### src/rtl/pipeline_stall_ctrl_pkg.sv
// Shared types and constants for the pipeline stall/flush controller.
// Holds the FSM state encodings, the default DMEM timeout and the stage-control bundle.
package pipeline_stall_ctrl_pkg;

    localparam int DEFAULT_TIMEOUT_CYCLES = 255;

    typedef enum logic [1:0] {
        ST_RUN         = 2'd0,
        ST_LOAD_BUBBLE = 2'd1,
        ST_DMEM_WAIT   = 2'd2,
        ST_ERROR       = 2'd3
    } state_t;

    // One bit per stage-register control; stalls hold, flushes/bubbles load a NOP.
    typedef struct packed {
        logic pc_stall;
        logic ifid_stall;
        logic idex_stall;
        logic exmem_stall;
        logic memwb_stall;
        logic ifid_flush;
        logic idex_flush;
        logic exmem_bubble;
        logic memwb_bubble;
    } stage_ctrl_t;

endpackage

### src/rtl/pipeline_stall_ctrl_sat_counter.sv
// Saturating up-counter with synchronous clear (clear beats increment).
// Used to accumulate front-end stall cycles for performance statistics.
module sat_counter #(
    parameter int WIDTH = 32
) (
    input  logic             clk,
    input  logic             rst,
    input  logic             inc,
    input  logic             clr,
    output logic [WIDTH-1:0] count
);

    localparam logic [WIDTH-1:0] ONE = WIDTH'(1);

    always_ff @(posedge clk or posedge rst) begin
        if (rst) begin
            count <= '0;
        end else if (clr) begin
            count <= '0;
        end else if (inc && (count != '1)) begin
            count <= count + ONE;
        end
    end

endmodule

### src/rtl/pipeline_stall_ctrl.sv
// Central hazard controller for a 5-stage pipeline: turns load-use, branch, IMEM and DMEM
// conditions into same-cycle stall/flush/bubble controls, with a sticky DMEM timeout error.
module pipeline_stall_ctrl
    import pipeline_stall_ctrl_pkg::*;
#(
    parameter int TIMEOUT_CYCLES = DEFAULT_TIMEOUT_CYCLES,
    parameter int CNT_W          = 32
) (
    input  logic             clk,
    input  logic             rst,
    input  logic             mem_ex_hazard,
    input  logic             branch_taken,
    input  logic             imem_ready,
    input  logic             dmem_req,
    input  logic             dmem_ready,
    input  logic             stat_clear,
    output logic             pc_stall,
    output logic             ifid_stall,
    output logic             idex_stall,
    output logic             exmem_stall,
    output logic             memwb_stall,
    output logic             ifid_flush,
    output logic             idex_flush,
    output logic             exmem_bubble,
    output logic             memwb_bubble,
    output logic             bus_error,
    output logic [CNT_W-1:0] stall_cycles,
    output state_t           fsm_state
);

    localparam int WAIT_W = (TIMEOUT_CYCLES < 1) ? 1 : $clog2(TIMEOUT_CYCLES + 1);
    localparam logic [WAIT_W:0] WAIT_ONE = (WAIT_W + 1)'(1);
    localparam logic [WAIT_W:0] WAIT_LIM = (WAIT_W + 1)'(TIMEOUT_CYCLES);

    state_t              state, state_next;
    logic [WAIT_W-1:0]   wait_cnt, wait_cnt_next;
    logic [WAIT_W:0]     wait_inc;
    logic                err_next;
    logic                hz_armed, hz_armed_next;
    logic                dmem_wait, hazard_eff;
    stage_ctrl_t         ctl;

    // DMEM handshake: dmem_req stays high until the cycle dmem_ready is seen; that cycle completes the access.
    always_comb begin
        ctl           = '0;
        state_next    = state;
        wait_cnt_next = '0;
        err_next      = bus_error;
        hz_armed_next = hz_armed | ~mem_ex_hazard;
        dmem_wait     = dmem_req && !dmem_ready;
        // A hazard held high past its bubble is the same stale pair; re-arm only after it drops.
        hazard_eff    = mem_ex_hazard && hz_armed && (state != ST_LOAD_BUBBLE);
        wait_inc      = (state == ST_DMEM_WAIT) ? ({1'b0, wait_cnt} + WAIT_ONE) : WAIT_ONE;

        if (state == ST_ERROR) begin
            ctl.pc_stall    = 1'b1;
            ctl.ifid_stall  = 1'b1;
            ctl.idex_stall  = 1'b1;
            ctl.exmem_stall = 1'b1;
            ctl.memwb_stall = 1'b1;
        end else if (dmem_wait) begin
            ctl.pc_stall     = 1'b1;
            ctl.ifid_stall   = 1'b1;
            ctl.idex_stall   = 1'b1;
            ctl.exmem_stall  = 1'b1;
            ctl.memwb_bubble = 1'b1;
            if (wait_inc >= WAIT_LIM) begin
                state_next = ST_ERROR;
                err_next   = 1'b1;
            end else begin
                state_next    = ST_DMEM_WAIT;
                wait_cnt_next = wait_inc[WAIT_W-1:0];
            end
        end else if (hazard_eff) begin
            // Branch operand depends on the load, so any coincident redirect is dropped here.
            ctl.pc_stall     = 1'b1;
            ctl.ifid_stall   = 1'b1;
            ctl.idex_stall   = 1'b1;
            ctl.exmem_bubble = 1'b1;
            state_next       = ST_LOAD_BUBBLE;
            hz_armed_next    = 1'b0;
        end else begin
            state_next = ST_RUN;
            if (branch_taken) begin
                ctl.ifid_flush = 1'b1;
                ctl.idex_flush = 1'b1;
            end else if (!imem_ready) begin
                ctl.pc_stall   = 1'b1;
                ctl.ifid_flush = 1'b1;
            end
        end

        if (rst) begin
            ctl = '0;
        end
    end

    always_ff @(posedge clk or posedge rst) begin
        if (rst) begin
            state     <= ST_RUN;
            wait_cnt  <= '0;
            bus_error <= 1'b0;
            hz_armed  <= 1'b1;
        end else begin
            state     <= state_next;
            wait_cnt  <= wait_cnt_next;
            bus_error <= err_next;
            hz_armed  <= hz_armed_next;
        end
    end

    assign pc_stall     = ctl.pc_stall;
    assign ifid_stall   = ctl.ifid_stall;
    assign idex_stall   = ctl.idex_stall;
    assign exmem_stall  = ctl.exmem_stall;
    assign memwb_stall  = ctl.memwb_stall;
    assign ifid_flush   = ctl.ifid_flush;
    assign idex_flush   = ctl.idex_flush;
    assign exmem_bubble = ctl.exmem_bubble;
    assign memwb_bubble = ctl.memwb_bubble;
    assign fsm_state    = state;

    sat_counter #(
        .WIDTH (CNT_W)
    ) u_stall_cnt (
        .clk   (clk),
        .rst   (rst),
        .inc   (ctl.pc_stall),
        .clr   (stat_clear),
        .count (stall_cycles)
    );

endmodule
### config.mk
export PLATFORM = asap7
export DESIGN_NAME = pipeline_stall_ctrl
export DESIGN_NICKNAME = d
export VERILOG_FILES = /design/src/rtl/pipeline_stall_ctrl_pkg.sv /design/src/rtl/pipeline_stall_ctrl_sat_counter.sv /design/src/rtl/pipeline_stall_ctrl.sv
export SDC_FILE = /design/constraint.sdc
export NUM_CORES = 1
export LEC_CHECK = 0
export BUFFER_PORTS_ARGS = -buffer_cell BUFx2_ASAP7_75t_R
export CORE_MARGIN = 1
export CORE_UTILIZATION = 30
export CORNER = BC
export CTS_BUF_LIST = BUFx8_ASAP7_75t_R BUFx16f_ASAP7_75t_R
export DETAILED_ROUTE_END_ITERATION = 16
export HOLD_SLACK_MARGIN = 15.0
export SLEW_MARGIN = 30
export SYNTH_ARGS = -nofsm -noshare
export SYNTH_HDL_FRONTEND = slang
export SYNTH_HIERARCHICAL = 1
export SYNTH_MINIMUM_KEEP_SIZE = 0
export SYNTH_SLANG_ARGS = --single-unit
### constraint.sdc
# times in ps, capacitances in fF
create_clock -name clk -period 370 [get_ports clk]
set_input_delay 18.5 -clock clk [delete_from_list [all_inputs] [get_ports clk]]
set_output_delay 18.5 -clock clk [all_outputs]
set_load 10 [all_outputs]
# Word-level counts from Yosys, hierarchy flattened
# Cells that the tools add are included.
classes:
  addsub: 2
  bitwise: 3
  n_reduce_logical: 7
  n_eq_ne: 4
  mux: 27
  n_lt_le_gt_ge: 1
ops:
  columns: ["cell", "count"]
  rows:
  - ["$mux 32", 2]
  - ["$add 32x1->32 const B", 1]
  - ["$ne 32x32->1 const B", 1]
  - ["$mux 8", 3]
  - ["$mux 9", 2]
  - ["$mux 1", 13]
  - ["$add 8x1->9 const B", 1]
  - ["$ge 9x8->1 const B", 1]
  - ["$mux 4", 2]
  - ["$mux 2", 3]
  - ["$mux 3", 2]
  - ["$eq 2x2->1 const B", 2]
  - ["$logic_and 1x1->1", 4]
  - ["$reduce_and 3->1", 1]
  - ["$ne 2x1->1 const B", 1]
  - ["$not 1->1", 2]
  - ["$reduce_bool 2->1", 1]
  - ["$logic_not 1->1", 1]
  - ["$or 1x1->1", 1]
word_totals:
  out_inout_bits: 44
  word_cells: 49
  ff_bits: 44
  inputBits: 8

# Logic depth before layout (Yosys ltp)
# Gate-level depths: netlist of run 1.
logic_depth:
  depth_word: 9
  ltp_mapped: 10
  ltp_nobuf: 8

# Hierarchy
# Netlist of run 1, hierarchy kept.
by_module_without_submodules:
  columns: ["mod", "instances", "cells_per_inst", "area_per_inst_um2", "seq_area_each_um2"]
  rows:
  - ["sat_counter", 1, 224, 30.137, 12.131]
  - ["pipeline_stall_ctrl", 1, 73, 10.381, 4.549]

# Worst setup path before layout of run 1
# OpenSTA, ideal clock, no wires.
synth_path:
  path_type: "flip-flop to flip-flop"
  start: "reg state[0], in the netlist fsm_state[0]"
  end: "reg u_stall_cnt.count[6]"
  arrival_time_ps: 255.8
  path_stages_with_launch: 10
  setup_time_ps: 15.5
  n_path_buf: 1
  path_slack_ps: 98.7
  synth_period_minus_slack_ps: 271.3
  required_ps: 354.5
  cell_sequence: "DFFASRHQNx1 -> NOR2x1 -> AO21x1 -> NOR2x2 -> AOI21x1 -> INVx1 -> AO31x2 -> BUFx2 -> NAND2x1 -> AOI22x1"
synth_via:
  elab_chain_len: 8
  elab_cells_between_ends: 9
  cone_classes: "eq/ne (2); mux (4); reduce/logical (3)"
synth_lines:
  columns: ["element", "line", "rtl"]
  rows:
  - ["start: declaration", "pipeline_stall_ctrl.sv:35", "state_t state, state_next;"]
  - ["start signal: assignment", "pipeline_stall_ctrl.sv:105", "state <= state_next;"]
  - ["$ne 2x1->1", "pipeline_stall_ctrl.sv:52", "hazard_eff = mem_ex_hazard && hz_armed && (state != ST_LOAD_BUBBLE);"]
  - ["$logic_and 1x1->1", "pipeline_stall_ctrl.sv:52", null]
  - ["$mux 1", "pipeline_stall_ctrl.sv:74", "end else if (hazard_eff) begin"]
  - ["$mux 3", "pipeline_stall_ctrl.sv:61", "end else if (dmem_wait) begin"]
  - ["$mux 4 (*)", "pipeline_stall_ctrl.sv:55", "if (state == ST_ERROR) begin"]
  - ["$mux 9 (*)", "pipeline_stall_ctrl.sv:93", "if (rst) begin"]
  - ["net pc_stall", "pipeline_stall_ctrl.sv:17", "output logic pc_stall,"]
  - ["$logic_and 1x1->1 (*)", "pipeline_stall_ctrl_sat_counter.sv:20", "end else if (inc && (count != '1)) begin"]
  - ["$reduce_bool 2->1 (no source line) (*)", null, null]
  - ["end signal: assignment", "pipeline_stall_ctrl_sat_counter.sv:21", "count <= count + ONE;"]
  - ["end: declaration", "pipeline_stall_ctrl_sat_counter.sv:10", "output logic [WIDTH-1:0] count"]
# The timed path passes the listed nets; every way through them passes the cells marked *.
# A chain may end at the register's enable or synchronous reset.

# Worst setup path after layout of run 1
layout_path:
  start: "reg state[1], in the netlist fsm_state[1]"
  end: "reg u_stall_cnt.count[6]"
layout_via:
  elab_chain_len: 8
  elab_cells_between_ends: 9
  cone_classes: "eq/ne (2); mux (4); reduce/logical (3)"
layout_lines:
  columns: ["element", "line"]
  rows:
  - ["$ne 2x1->1", "pipeline_stall_ctrl.sv:52"]
  - ["$logic_and 1x1->1", "pipeline_stall_ctrl.sv:52"]
  - ["$mux 1", "pipeline_stall_ctrl.sv:74"]
  - ["$mux 3", "pipeline_stall_ctrl.sv:61"]
  - ["$mux 4 (*)", "pipeline_stall_ctrl.sv:55"]
  - ["$mux 9 (*)", "pipeline_stall_ctrl.sv:93"]
  - ["$logic_and 1x1->1 (*)", "pipeline_stall_ctrl_sat_counter.sv:20"]
  - ["$reduce_bool 2->1 (no source line) (*)", null]
# Every way passes the cells marked *; elsewhere a longest branch is shown, timed or not.

==> results.json, run 1 <==
{
  "outcome": "finished clean",
  "number_of_global_route_vias_before_repair": 2936,
  "io-pin-count": 52,
  "ys_async_sr_fraction_pct": 100,
  "wl_m3_um": 429,
  "cts.sinks": 44,
  "report.final.slew_viol_count": 0,
  "cap_violations": 0,
  "clk_root_buffer_cell": "BUFx8_ASAP7_75t_R",
  "achievable-frequency_ghz": 3.61,
  "core_region_area_um2": 131,
  "grt_use_total_pct": 6.05,
  "cp_data_required_time_ps": 393,
  "numPlacedInstances": 463,
  "dpl_wire_length_um": 651,
  "synthFlopType": "DFFASRHQNx1_ASAP7_75t_R",
  "wl_m2_um": 356,
  "yosys.area_share.adder_pct": 0,
  "switching_power_mw": 0.131,
  "synthesis.area_per_instance_um2": 0.136,
  "setup_tns_ps": 0,
  "layout_worst_path_cycle_share_pct": 74.8,
  "seq_power_share_pct": 34.9,
  "routability_cong": 0.540,
  "cp_data_arrival_time_ps": 300,
  "finalWirelength_um": 893,
  "ctsLongestPathBuffers": 2,
  "power_frac_clock_pct": 39.6,
  "drt_iter0_drc": 80,
  "cts_tree": "built",
  "postSynthRegisterBits": 44,
  "maximum_number_of_pins_on_one_net_before_global_route_repair": 33,
  "finalPower_mw": 0.329,
  "synth_compound_gate_area_share_pct": 18.1,
  "largest_family_of_logic_cells_by_synthesized_area": "simple AND/OR/NAND/NOR gates",
  "cts.repair_timing.setup_buffer_count": 0,
  "final-setup-viol-count": 0,
  "timing.critical_path.slowest_stage_cell": "DFFASRHQNx1_ASAP7_75t_R",
  "synthToLayoutAreaGrowth_pct": 22.1,
  "worst_ir_drop_vdd_mv": 2.55,
  "grt_first_pass_wirelength_um": 1440,
  "finalWorstPathRequiredPeriod_ps": 277,
  "critical_path.cell_chain": "NOR2x1, AO21x1, NOR2x2, AOI21x1, INVx1, AO31x2, NAND2x1, AOI22x1",
  "diode_count": 0,
  "initial_core_util_pct": 30.9,
  "endpoint_kind": "register",
  "endpoint_of_the_most_critical_register_to_register_path": "u_stall_cnt/count[6]$_DFFE_PP0P_",
  "synth_cell_types": 39,
  "final-hold-violation-count": 0,
  "r2r_setup_slack_ps": 93,
  "rr_worst_depth": 8,
  "tightestPinTransition_ps": 203,
  "drt-pass1-iter-count": 3,
  "cts.repair.resized": 0,
  "clk_transition_reported_paths_ps": 13,
  "cell_internal_pwr_mw": 0.198,
  "nNetsFinal": 405,
  "synth-xor-area-share_pct": 1.58,
  "final_antenna_net_count": 0,
  "min_to": "wait_cnt[1]$_DFF_PP0_",
  "clk_latency_ps": 38,
  "placement_rows": 42,
  "die_width_um": 13.6,
  "finClkSkew_ps": 2.61,
  "final_cells": 482,
  "cellPowerDensity_nw_per_um2": 6650,
  "route.detailed.wl_per_inst_um": 1.85,
  "fp.dieArea_um2": 186,
  "hold_path.class": "in -> reg",
  "buffer_ports.inserted": 51,
  "max_stage_delay_ps": 62,
  "total_leakage_power_nw": 24.0,
  "h_tree_depth": 2,
  "crit-reg2reg-launch": "fsm_state[1]$_DFFE_PP0N_",
  "grt_overflow_total": 0,
  "worst_slew_margin_rel_pct": 36.7,
  "crit_type": "reg -> reg",
  "switching_share_pct": 39.8,
  "worstHoldStart": "dmem_req",
  "cp-start-kind": "register",
  "grt_setup_unrepaired": "false",
  "drc": 0,
  "syn_area_um2": 40.5,
  "pwr-share-comb_pct": 25.5,
  "floorplan.die.height_um": 13.6,
  "vias_per_cell": 6.55,
  "whs_path_depth": 4,
  "final_layout_size_suffix_gt1_share_pct": 32.4,
  "dr_wl_m4_um": 93,
  "vias": 3159,
  "synthesis.yosys.warnings": 33,
  "synth_simple_gate_area_share_pct": 31.3,
  "synthCells": 297,
  "cp_max_fo": 22,
  "seq_area_frac_synth_pct": 41.2,
  "tritoncts.num_buffers": 5
}
==> cell usage in the layout, fill, tap and decap left out, drive strengths merged, types with 4 or more instances in the layout <==
cell type  Yosys  routed
BUF           12      68
INV           46      49
DFFASRHQN     44      44
TIEHI          2      44
OR3           26      26
AND3          22      22
OR4           15      15
OA21          14      14
NAND2         13      13
OAI21         12      12
NOR2          12      12
AO21          11      11
OR5           10      10
OR2           10      10
AOI21          8       8
AND4           8       8
AND2           6       6
NOR3           5       5
OA211          4       4
==> worst max path at each step <==
stage	start	cells past startpoint	slack, ps	to
3_5_place_dp	fsm_state[1]$_DFFE_PP0N_	8	99	u_stall_cnt/count[14]$_DFFE_PP0P_
6_report	fsm_state[1]$_DFFE_PP0N_	8	93	u_stall_cnt/count[6]$_DFFE_PP0P_
2_1_floorplan	fsm_state[0]$_DFFE_PP0N_	9	99	u_stall_cnt/count[6]$_DFFE_PP0P_
5_1_grt	fsm_state[1]$_DFFE_PP0N_	8	80	u_stall_cnt/count[6]$_DFFE_PP0P_
3_3_place_gp	fsm_state[1]$_DFFE_PP0N_	8	106	u_stall_cnt/count[14]$_DFFE_PP0P_
4_1_cts	fsm_state[1]$_DFFE_PP0N_	8	97	u_stall_cnt/count[14]$_DFFE_PP0P_
==> worst max-delay path: cells and delay by family, from the launching register on <==
| kind | cells | cell delay, ps |
|---|---|---|
| AO/OA/AOI/OAI | 4 | 111 |
| buffers and inverters | 1 | 19 |
| flip-flops | 1 | 62 |
| AND/OR/NAND/NOR | 3 | 62 |
==> kinds of logic (layout without fill, tap and decap cells) <==
group | after synthesis | after routing
compound gates | 61 | 61
xor+xnor | 4 | 4
buf+inv | 58 | 117
flops | 44 | 44
other cells | 2 | 44
simple gates | 128 | 128
==> synthesized netlist by cell type, types with 2 or more instances <==
master / number / area share (%)
OA31x2_ASAP7_75t_R: 2 / 1.1
AO31x2_ASAP7_75t_R: 2 / 1.2
NOR2x1_ASAP7_75t_R: 11 / 2.4
NOR3x1_ASAP7_75t_R: 5 / 2.0
AOI22x1_ASAP7_75t_R: 2 / 0.72
AND4x1_ASAP7_75t_R: 8 / 2.0
BUFx3_ASAP7_75t_R: 2 / 0.43
NAND2x1_ASAP7_75t_R: 13 / 2.8
OAI21x1_ASAP7_75t_R: 12 / 3.5
AND2x4_ASAP7_75t_R: 2 / 0.72
OR4x2_ASAP7_75t_R: 3 / 0.86
DFFASRHQNx1_ASAP7_75t_R: 44 / 41
AND3x1_ASAP7_75t_R: 17 / 3.7
AO21x1_ASAP7_75t_R: 11 / 2.4
TIEHIx1_ASAP7_75t_R: 2 / 0.22
AOI21x1_ASAP7_75t_R: 8 / 2.3
INVx1_ASAP7_75t_R: 45 / 4.9
OR3x1_ASAP7_75t_R: 21 / 4.5
AOI211x1_ASAP7_75t_R: 2 / 0.86
BUFx6f_ASAP7_75t_R: 2 / 0.72
OR3x4_ASAP7_75t_R: 4 / 1.3
BUFx2_ASAP7_75t_R: 8 / 1.4
OA211x2_ASAP7_75t_R: 4 / 1.2
XNOR2x2_ASAP7_75t_R: 2 / 0.79
OR2x2_ASAP7_75t_R: 10 / 2.2
XOR2x2_ASAP7_75t_R: 2 / 0.79
AND3x2_ASAP7_75t_R: 5 / 1.3
OA21x2_ASAP7_75t_R: 14 / 3.5
OR5x1_ASAP7_75t_R: 10 / 2.9
OR4x1_ASAP7_75t_R: 12 / 3.0
AND2x2_ASAP7_75t_R: 4 / 0.86
==> metrics by stage <==
step / hold slack (ps) / worst slack, ps / instance area [um^2] / utilization (%)
after global placement: 27.9 / 106 / 47.6 / 36.3
after floorplan: 13.6 / 98.7 / 42.4 / -
after global routing: 21.2 / 80.2 / 49.5 / 37.7
after detailed placement: 28.2 / 98.6 / 47.6 / 36.3
after CTS: 20.1 / 97.0 / 49.5 / 37.7
final: 21.2 / 93.3 / 49.5 / 37.7
==> final cells by class <==
cell class,count,area [um^2]
repair buffers,63,4.61
well taps,84,2.45
flip-flops and latches,44,16.7
clock inverters,3,0.219
fillers,665,81.6
multi-input cells,193,20.7
clock buffers,5,0.875
inverters,46,2.03
tie cells,44,1.92
==> flip-flops by register name, indices dropped and copies added, names as in the netlist <==
name and count:
bus_error 1, u_stall_cnt/count 32, fsm_state 2, hz_armed 1, wait_cnt 8
==> power groups by stage <==
stage                     clock (mW)  combinational (mW)  sequential [mW]
after floorplan                    0              0.0703            0.116
after global placement             0              0.0798            0.117
after detailed placement           0              0.0801            0.117
after CTS                      0.133              0.0840            0.115
after global routing           0.138              0.0872            0.115
final                          0.130              0.0837            0.115
==> layer usage <==
| metal | up-vias | share of wire (%) | global-route usage, % |
|---|---|---|---|
| M4 | 25 | 10 | 2.73 |
| M1 | 1199 | - | - |
| M7 | - | 0 | 0 |
| M5 | 0 | 1.6 | 1.05 |
| M3 | 179 | 48 | 11.8 |
| M2 | 1756 | 40 | 13.9 |
| M6 | 0 | 0 | 0 |
==> what timing repair did <==
item	CTS	global route
hold endpoints to repair	20	0
endpoints found under the setup margin	0	0
hold buffers	11	0
Power figures use the tool's default switching activity.
==> run 2, diff against run 1 <==
Clock period 370 ps to 265 ps, I/O delays scaled along.
==> results.json, run 2 (same netlist as run 1, synthesis figures left out) <==
{
  "total_leakage_power_nw": 25.6,
  "cp_data_arrival_time_ps": 265,
  "power_frac_clock_pct": 37.0,
  "clk_transition_reported_paths_ps": 12,
  "finalWorstPathRequiredPeriod_ps": 241,
  "h_tree_depth": 2,
  "maximum_number_of_pins_on_one_net_before_global_route_repair": 33,
  "cts_tree": "built",
  "cts.sinks": 44,
  "wl_m2_um": 351,
  "layout.cells.most_common_list": "BUFx2_ASAP7_75t_R (61), INVx1_ASAP7_75t_R (45), DFFASRHQNx1_ASAP7_75t_R (44), TIEHIx1_ASAP7_75t_R (44), OR3x1_ASAP7_75t_R (21)",
  "final_common_cell": "BUFx2_ASAP7_75t_R",
  "route.detailed.wl_per_inst_um": 1.82,
  "initial_core_util_pct": 30.9,
  "placement_rows": 42,
  "drc": 0,
  "seq_power_share_pct": 34.8,
  "endpoint_kind": "register",
  "cp-start-kind": "register",
  "final_cell_area_um2": 50.6,
  "diode_count": 0,
  "setup_tns_ps": 0,
  "layout_worst_path_cycle_share_pct": 91.0,
  "achievable-frequency_ghz": 4.15,
  "final_cells": 493,
  "hold_path.class": "in -> reg",
  "postPlaceCellArea_um2": 48.9,
  "drt-pass1-iter-count": 2,
  "largest_register_ffs": 32,
  "highest_layer": "M5",
  "cp_max_fo": 14,
  "die_width_um": 13.6,
  "cp_data_required_time_ps": 289,
  "clk_latency_ps": 37,
  "grt_first_pass_wirelength_um": 1470,
  "pwr-share-comb_pct": 28.2,
  "switching_power_mw": 0.174,
  "dpl_wire_length_um": 689,
  "cts.repair.resized": 0,
  "final_antenna_net_count": 0,
  "drt_iter0_drc": 97,
  "crit_type": "reg -> reg",
  "worst_ir_drop_vdd_mv": 2.95,
  "switching_share_pct": 38.3,
  "core_region_area_um2": 131,
  "worst_slew_margin_rel_pct": 69.5,
  "final-setup-viol-count": 0,
  "cell_internal_pwr_mw": 0.280,
  "tightestPinTransition_ps": 97.6,
  "nNetsFinal": 418,
  "vias": 3141,
  "final-hold-violation-count": 0,
  "area_occupied_by_multi_input_gates_um2": 20.8,
  "buffer_ports.inserted": 51,
  "grt_overflow_total": 0,
  "wl_m3_um": 451,
  "routability_cong": 0.534,
  "fp.dieArea_um2": 186,
  "cellPowerDensity_nw_per_um2": 8970,
  "final_layout_size_suffix_gt1_share_pct": 35.0,
  "number_of_global_route_vias_before_repair": 3016,
  "vias_per_cell": 6.37,
  "final-seq-area_um2": 16.7,
  "finalWirelength_um": 898,
  "numPlacedInstances": 477,
  "outcome": "finished clean",
  "fillers": 643,
  "grt_setup_unrepaired": "false",
  "cap_violations": 0,
  "grt_use_total_pct": 6.21,
  "dr_wl_m4_um": 82,
  "finClkSkew_ps": 1.99,
  "tritoncts.num_buffers": 5,
  "largest_register": "u_stall_cnt/count",
  "ctsLongestPathBuffers": 2,
  "clk_root_buffer_cell": "BUFx8_ASAP7_75t_R",
  "report.final.slew_viol_count": 0,
  "synthToLayoutAreaGrowth_pct": 24.9,
  "floorplan.die.height_um": 13.6,
  "io-pin-count": 52
}
-- run 2: cell count changes in the layout (fill, tap and decap cells not counted), sizes merged --
cell	delta
BUF	+13
INV	-2
-- run 2: timing repair --
| action | in CTS | in global routing |
|---|---|---|
| hold buffers | 10 | 0 |
| endpoints found under the hold margin | 55 | 0 |
| setup buffers | 0 | 0 |
-- run 2: final cells by class --
class	count	area share, %
Multi-Input combinational cell	193	41.0
Sequential cell	44	33.0
Timing Repair Buffer	76	11.5
Tap cell	84	4.84
Inverter	46	4.00
Tie cell	44	3.80
Clock buffer	5	1.73
Clock inverter	1	0.144
-- run 2: worst paths after layout --
kind / from / end / slack (ps) / depth (start not counted)
max in group asynchronous: rst / hz_armed$_DFF_PP1_ / 203 / 3
max: u_stall_cnt/count[6]$_DFFE_PP0P_ / u_stall_cnt/count[19]$_DFFE_PP0P_ / 24 / 5
min in group asynchronous: rst / bus_error$_DFFE_PP0P_ / 17 / 3
min: dmem_req / wait_cnt[1]$_DFF_PP0_ / 17 / 4
min reg2reg: bus_error$_DFFE_PP0P_ / bus_error$_DFFE_PP0P_ / 38 / 1
max reg2reg: u_stall_cnt/count[6]$_DFFE_PP0P_ / u_stall_cnt/count[19]$_DFFE_PP0P_ / 24 / 5
-- run 2: worst max-delay path: stages, from the launching register on --
cell	delay, ps
DFFASRHQNx1_ASAP7_75t_R	50
OR5x1_ASAP7_75t_R	47
OR3x2_ASAP7_75t_R	44
NOR2x1_ASAP7_75t_R	31
AND5x1_ASAP7_75t_R	34
OA21x2_ASAP7_75t_R	16
-- run 2: routing by layer --
layer  vias up  track usage (%)
M2        1722             14.2
M3         173             12.7
M6           0                0
M7           -                0
M1        1223                -
M5           0             1.10
M4          23             2.12
-- run 2: per-stage QoR --
stage	power, mW	hold slack [ps]	setup slack (ps)	utilization, %
finish	0.454	16.7	23.9	38.6
floorplan	0.261	8.31	2.41	-
CTS	0.458	15.3	26.9	38.6
global placement	0.284	22.7	32.5	37.3
detailed placement	0.285	22.8	28.5	37.3
global route	0.470	16.0	18.0	38.6
-- run 2: power groups by stage --
stage	Sequential [mW]	Combinational [mW]	Clock [mW]
final	0.158	0.128	0.168
after global routing	0.158	0.134	0.178
after CTS	0.158	0.129	0.171
after detailed placement	0.161	0.123	0
after global placement	0.161	0.123	0
after floorplan	0.162	0.0992	0
==> run 3, diff against run 2 <==
Settings changed: CORE_MARGIN 1 to unset, SYNTH_HIERARCHICAL 1 to unset, SYNTH_MINIMUM_KEEP_SIZE 0 to unset.
==> results.json, run 3 <==
{
  "outcome": "finished clean",
  "finalWirelength_um": 704,
  "cts_tree": "built",
  "die_width_um": 12.8,
  "final_antenna_net_count": 0,
  "worst_slew_margin_rel_pct": 50.0,
  "dpl_wire_length_um": 517,
  "grt_setup_unrepaired": "false",
  "layout.cells.most_common_list": "BUFx2_ASAP7_75t_R (62), DFFASRHQNx1_ASAP7_75t_R (44), TIEHIx1_ASAP7_75t_R (44), INVx1_ASAP7_75t_R (42), AND3x1_ASAP7_75t_R (20)",
  "endpoint_kind": "register",
  "switching_share_pct": 35.5,
  "total_leakage_power_nw": 22.0,
  "tightestPinTransition_ps": 160,
  "hold_path.class": "in -> reg",
  "largest_register": "u_stall_cnt.count",
  "io-pin-count": 52,
  "final-hold-violation-count": 0,
  "postPlaceCellArea_um2": 43.0,
  "synth_cell_types": 29,
  "route.detailed.wl_per_inst_um": 1.61,
  "clk_latency_ps": 37,
  "cap_violations": 0,
  "number_of_global_route_vias_before_repair": 2493,
  "synth.top_cells.by_count": "DFFASRHQNx1_ASAP7_75t_R (44), INVx1_ASAP7_75t_R (43), AND3x1_ASAP7_75t_R (20)",
  "largest_register_ffs": 32,
  "final_common_cell": "BUFx2_ASAP7_75t_R",
  "cellPowerDensity_nw_per_um2": 9620,
  "library_cell_with_the_largest_summed_area_after_synthesis": "DFFASRHQNx1_ASAP7_75t_R",
  "clk_root_buffer_cell": "BUFx8_ASAP7_75t_R",
  "synthFlopType": "DFFASRHQNx1_ASAP7_75t_R",
  "worst_ir_drop_vdd_mv": 3.38,
  "drt_iter0_drc": 55,
  "synthCells": 247,
  "drc": 0,
  "switching_power_mw": 0.154,
  "clk_transition_reported_paths_ps": 13,
  "grt_overflow_total": 0,
  "cell_internal_pwr_mw": 0.280,
  "fillers": 593,
  "postSynthRegisterBits": 44,
  "tritoncts.num_buffers": 5,
  "buffer_ports.inserted": 51,
  "final-setup-viol-count": 0,
  "seq_area_frac_synth_pct": 47.6,
  "pwr-share-comb_pct": 20.9,
  "maximum_number_of_pins_on_one_net_before_global_route_repair": 49,
  "layout_worst_path_cycle_share_pct": 95.2,
  "report.final.slew_viol_count": 0,
  "finalHoldWorstSlack_ps": 15.6,
  "core_region_area_um2": 113,
  "cp_data_arrival_time_ps": 275,
  "synthTopCellsByArea": "DFFASRHQNx1_ASAP7_75t_R (48%), OAI21x1_ASAP7_75t_R (6.3%), INVx1_ASAP7_75t_R (5.4%), XNOR2x2_ASAP7_75t_R (5.0%), AND3x1_ASAP7_75t_R (5.0%)",
  "initial_core_util_pct": 30.9,
  "nNetsFinal": 367,
  "synthesis.area_per_instance_um2": 0.142,
  "finalPower_mw": 0.434,
  "grt_first_pass_wirelength_um": 1160,
  "placement_rows": 39,
  "cp-start-kind": "register",
  "crit_type": "reg -> reg",
  "yosys.area.top_type_share_pct": 47.6,
  "cp_max_fo": 14,
  "syn_area_um2": 35.0,
  "yosysMostFrequentCell": "DFFASRHQNx1_ASAP7_75t_R",
  "vias": 2586,
  "cts.sinks": 44,
  "finClkSkew_ps": 2.11,
  "cp_data_required_time_ps": 288,
  "ys_async_sr_fraction_pct": 100,
  "synthesis.yosys.warnings": 1,
  "final_layout_size_suffix_gt1_share_pct": 35.8,
  "floorplan.die.height_um": 12.8,
  "power_frac_clock_pct": 44.0,
  "final_cell_area_um2": 45.1,
  "diode_count": 0,
  "vias_per_cell": 5.90,
  "achievable-frequency_ghz": 3.96,
  "setup_tns_ps": 0,
  "grt_use_total_pct": 5.34,
  "fp.dieArea_um2": 164,
  "routability_cong": 0.537,
  "h_tree_depth": 2,
  "ctsLongestPathBuffers": 2,
  "finalWorstPathRequiredPeriod_ps": 252,
  "seq_power_share_pct": 35.1,
  "drt-pass1-iter-count": 2,
  "synthToLayoutAreaGrowth_pct": 28.9
}
[run 3: layer usage]
metal  GRT usage [%]  part of all wire [%]  wire (um)
M5              1.15                   2.1         15
M7                 0                     0          0
M6                 0                     0          0
M4              2.36                   9.9         70
M2              11.8                    39        273
M3              10.8                    49        345
[run 3: area by class of cell]
class	instances	area [um^2]	area share, %
sequential	44	16.7	37.0
multi-input combinational	148	15.7	34.8
timing repair buffer	73	5.48	12.2
tap	78	2.27	5.04
tie	44	1.92	4.27
inverter	43	1.90	4.20
clock buffer	6	1.05	2.33
clock inverter	2	0.117	0.259
[run 3: power groups by stage]
stage | logic, mW | registers (mW) | clock network [mW]
final | 0.0909 | 0.152 | 0.191
after detailed placement | 0.0869 | 0.156 | 0
after global routing | 0.0951 | 0.152 | 0.203
after floorplan | 0.0713 | 0.156 | 0
after CTS | 0.0912 | 0.152 | 0.194
after global placement | 0.0868 | 0.156 | 0
[run 3: cells by family (layout without fill, tap and decap cells)]
group	after synthesis	after routing	synth area share [%]
flops	44	44	47.6
other cells	1	44	0.125
compound gates	32	32	10.4
xor+xnor	14	14	6.46
simple gates	102	102	27.6
buf+inv	54	124	7.79
[run 3: through the flow]
step / setup WS (ps) / std cells / utilization, %
after detailed placement: 4.78 / 419 / 38.0
after global placement: 7.76 / 419 / 38.0
final: 12.7 / 438 / 39.9
after global routing: 6.05 / 438 / 39.9
after CTS: 1.77 / 438 / 39.8
after floorplan: 21.1 / 290 / -
[run 3: worst max-delay path: stages (launching register included)]
cell                     delay (ps)
DFFASRHQNx1_ASAP7_75t_R          51
OR5x1_ASAP7_75t_R                42
OR4x2_ASAP7_75t_R                42
NOR3x2_ASAP7_75t_R               24
OR3x1_ASAP7_75t_R                35
XNOR2x2_ASAP7_75t_R              28
AND2x2_ASAP7_75t_R               14
[run 3: worst paths after layout]
| kind | startpoint | to | slack (ps) | cells past startpoint |
|---|---|---|---|---|
| min | dmem_ready | bus_error$_DFFE_PP0P_ | 16 | 5 |
| min in group asynchronous | rst | fsm_state[1]$_DFFE_PP0N_ | 16 | 3 |
| min reg2reg | bus_error$_DFFE_PP0P_ | bus_error$_DFFE_PP0P_ | 38 | 1 |
| max | u_stall_cnt.count[1]$_DFFE_PP0P_ | u_stall_cnt.count[15]$_DFFE_PP0P_ | 13 | 6 |
| max reg2reg | u_stall_cnt.count[1]$_DFFE_PP0P_ | u_stall_cnt.count[15]$_DFFE_PP0P_ | 13 | 6 |
| max in group asynchronous | rst | hz_armed$_DFF_PP1_ | 203 | 3 |
[run 3: timing repair]
| action | 4_1_cts | 5_1_grt |
|---|---|---|
| hold buffers | 11 | 0 |
| setup buffers | 0 | 0 |
| setup endpoints to repair | 0 | 1 |
| gates resized for setup | 0 | 1 |
| endpoints found under the hold margin | 5 | 0 |
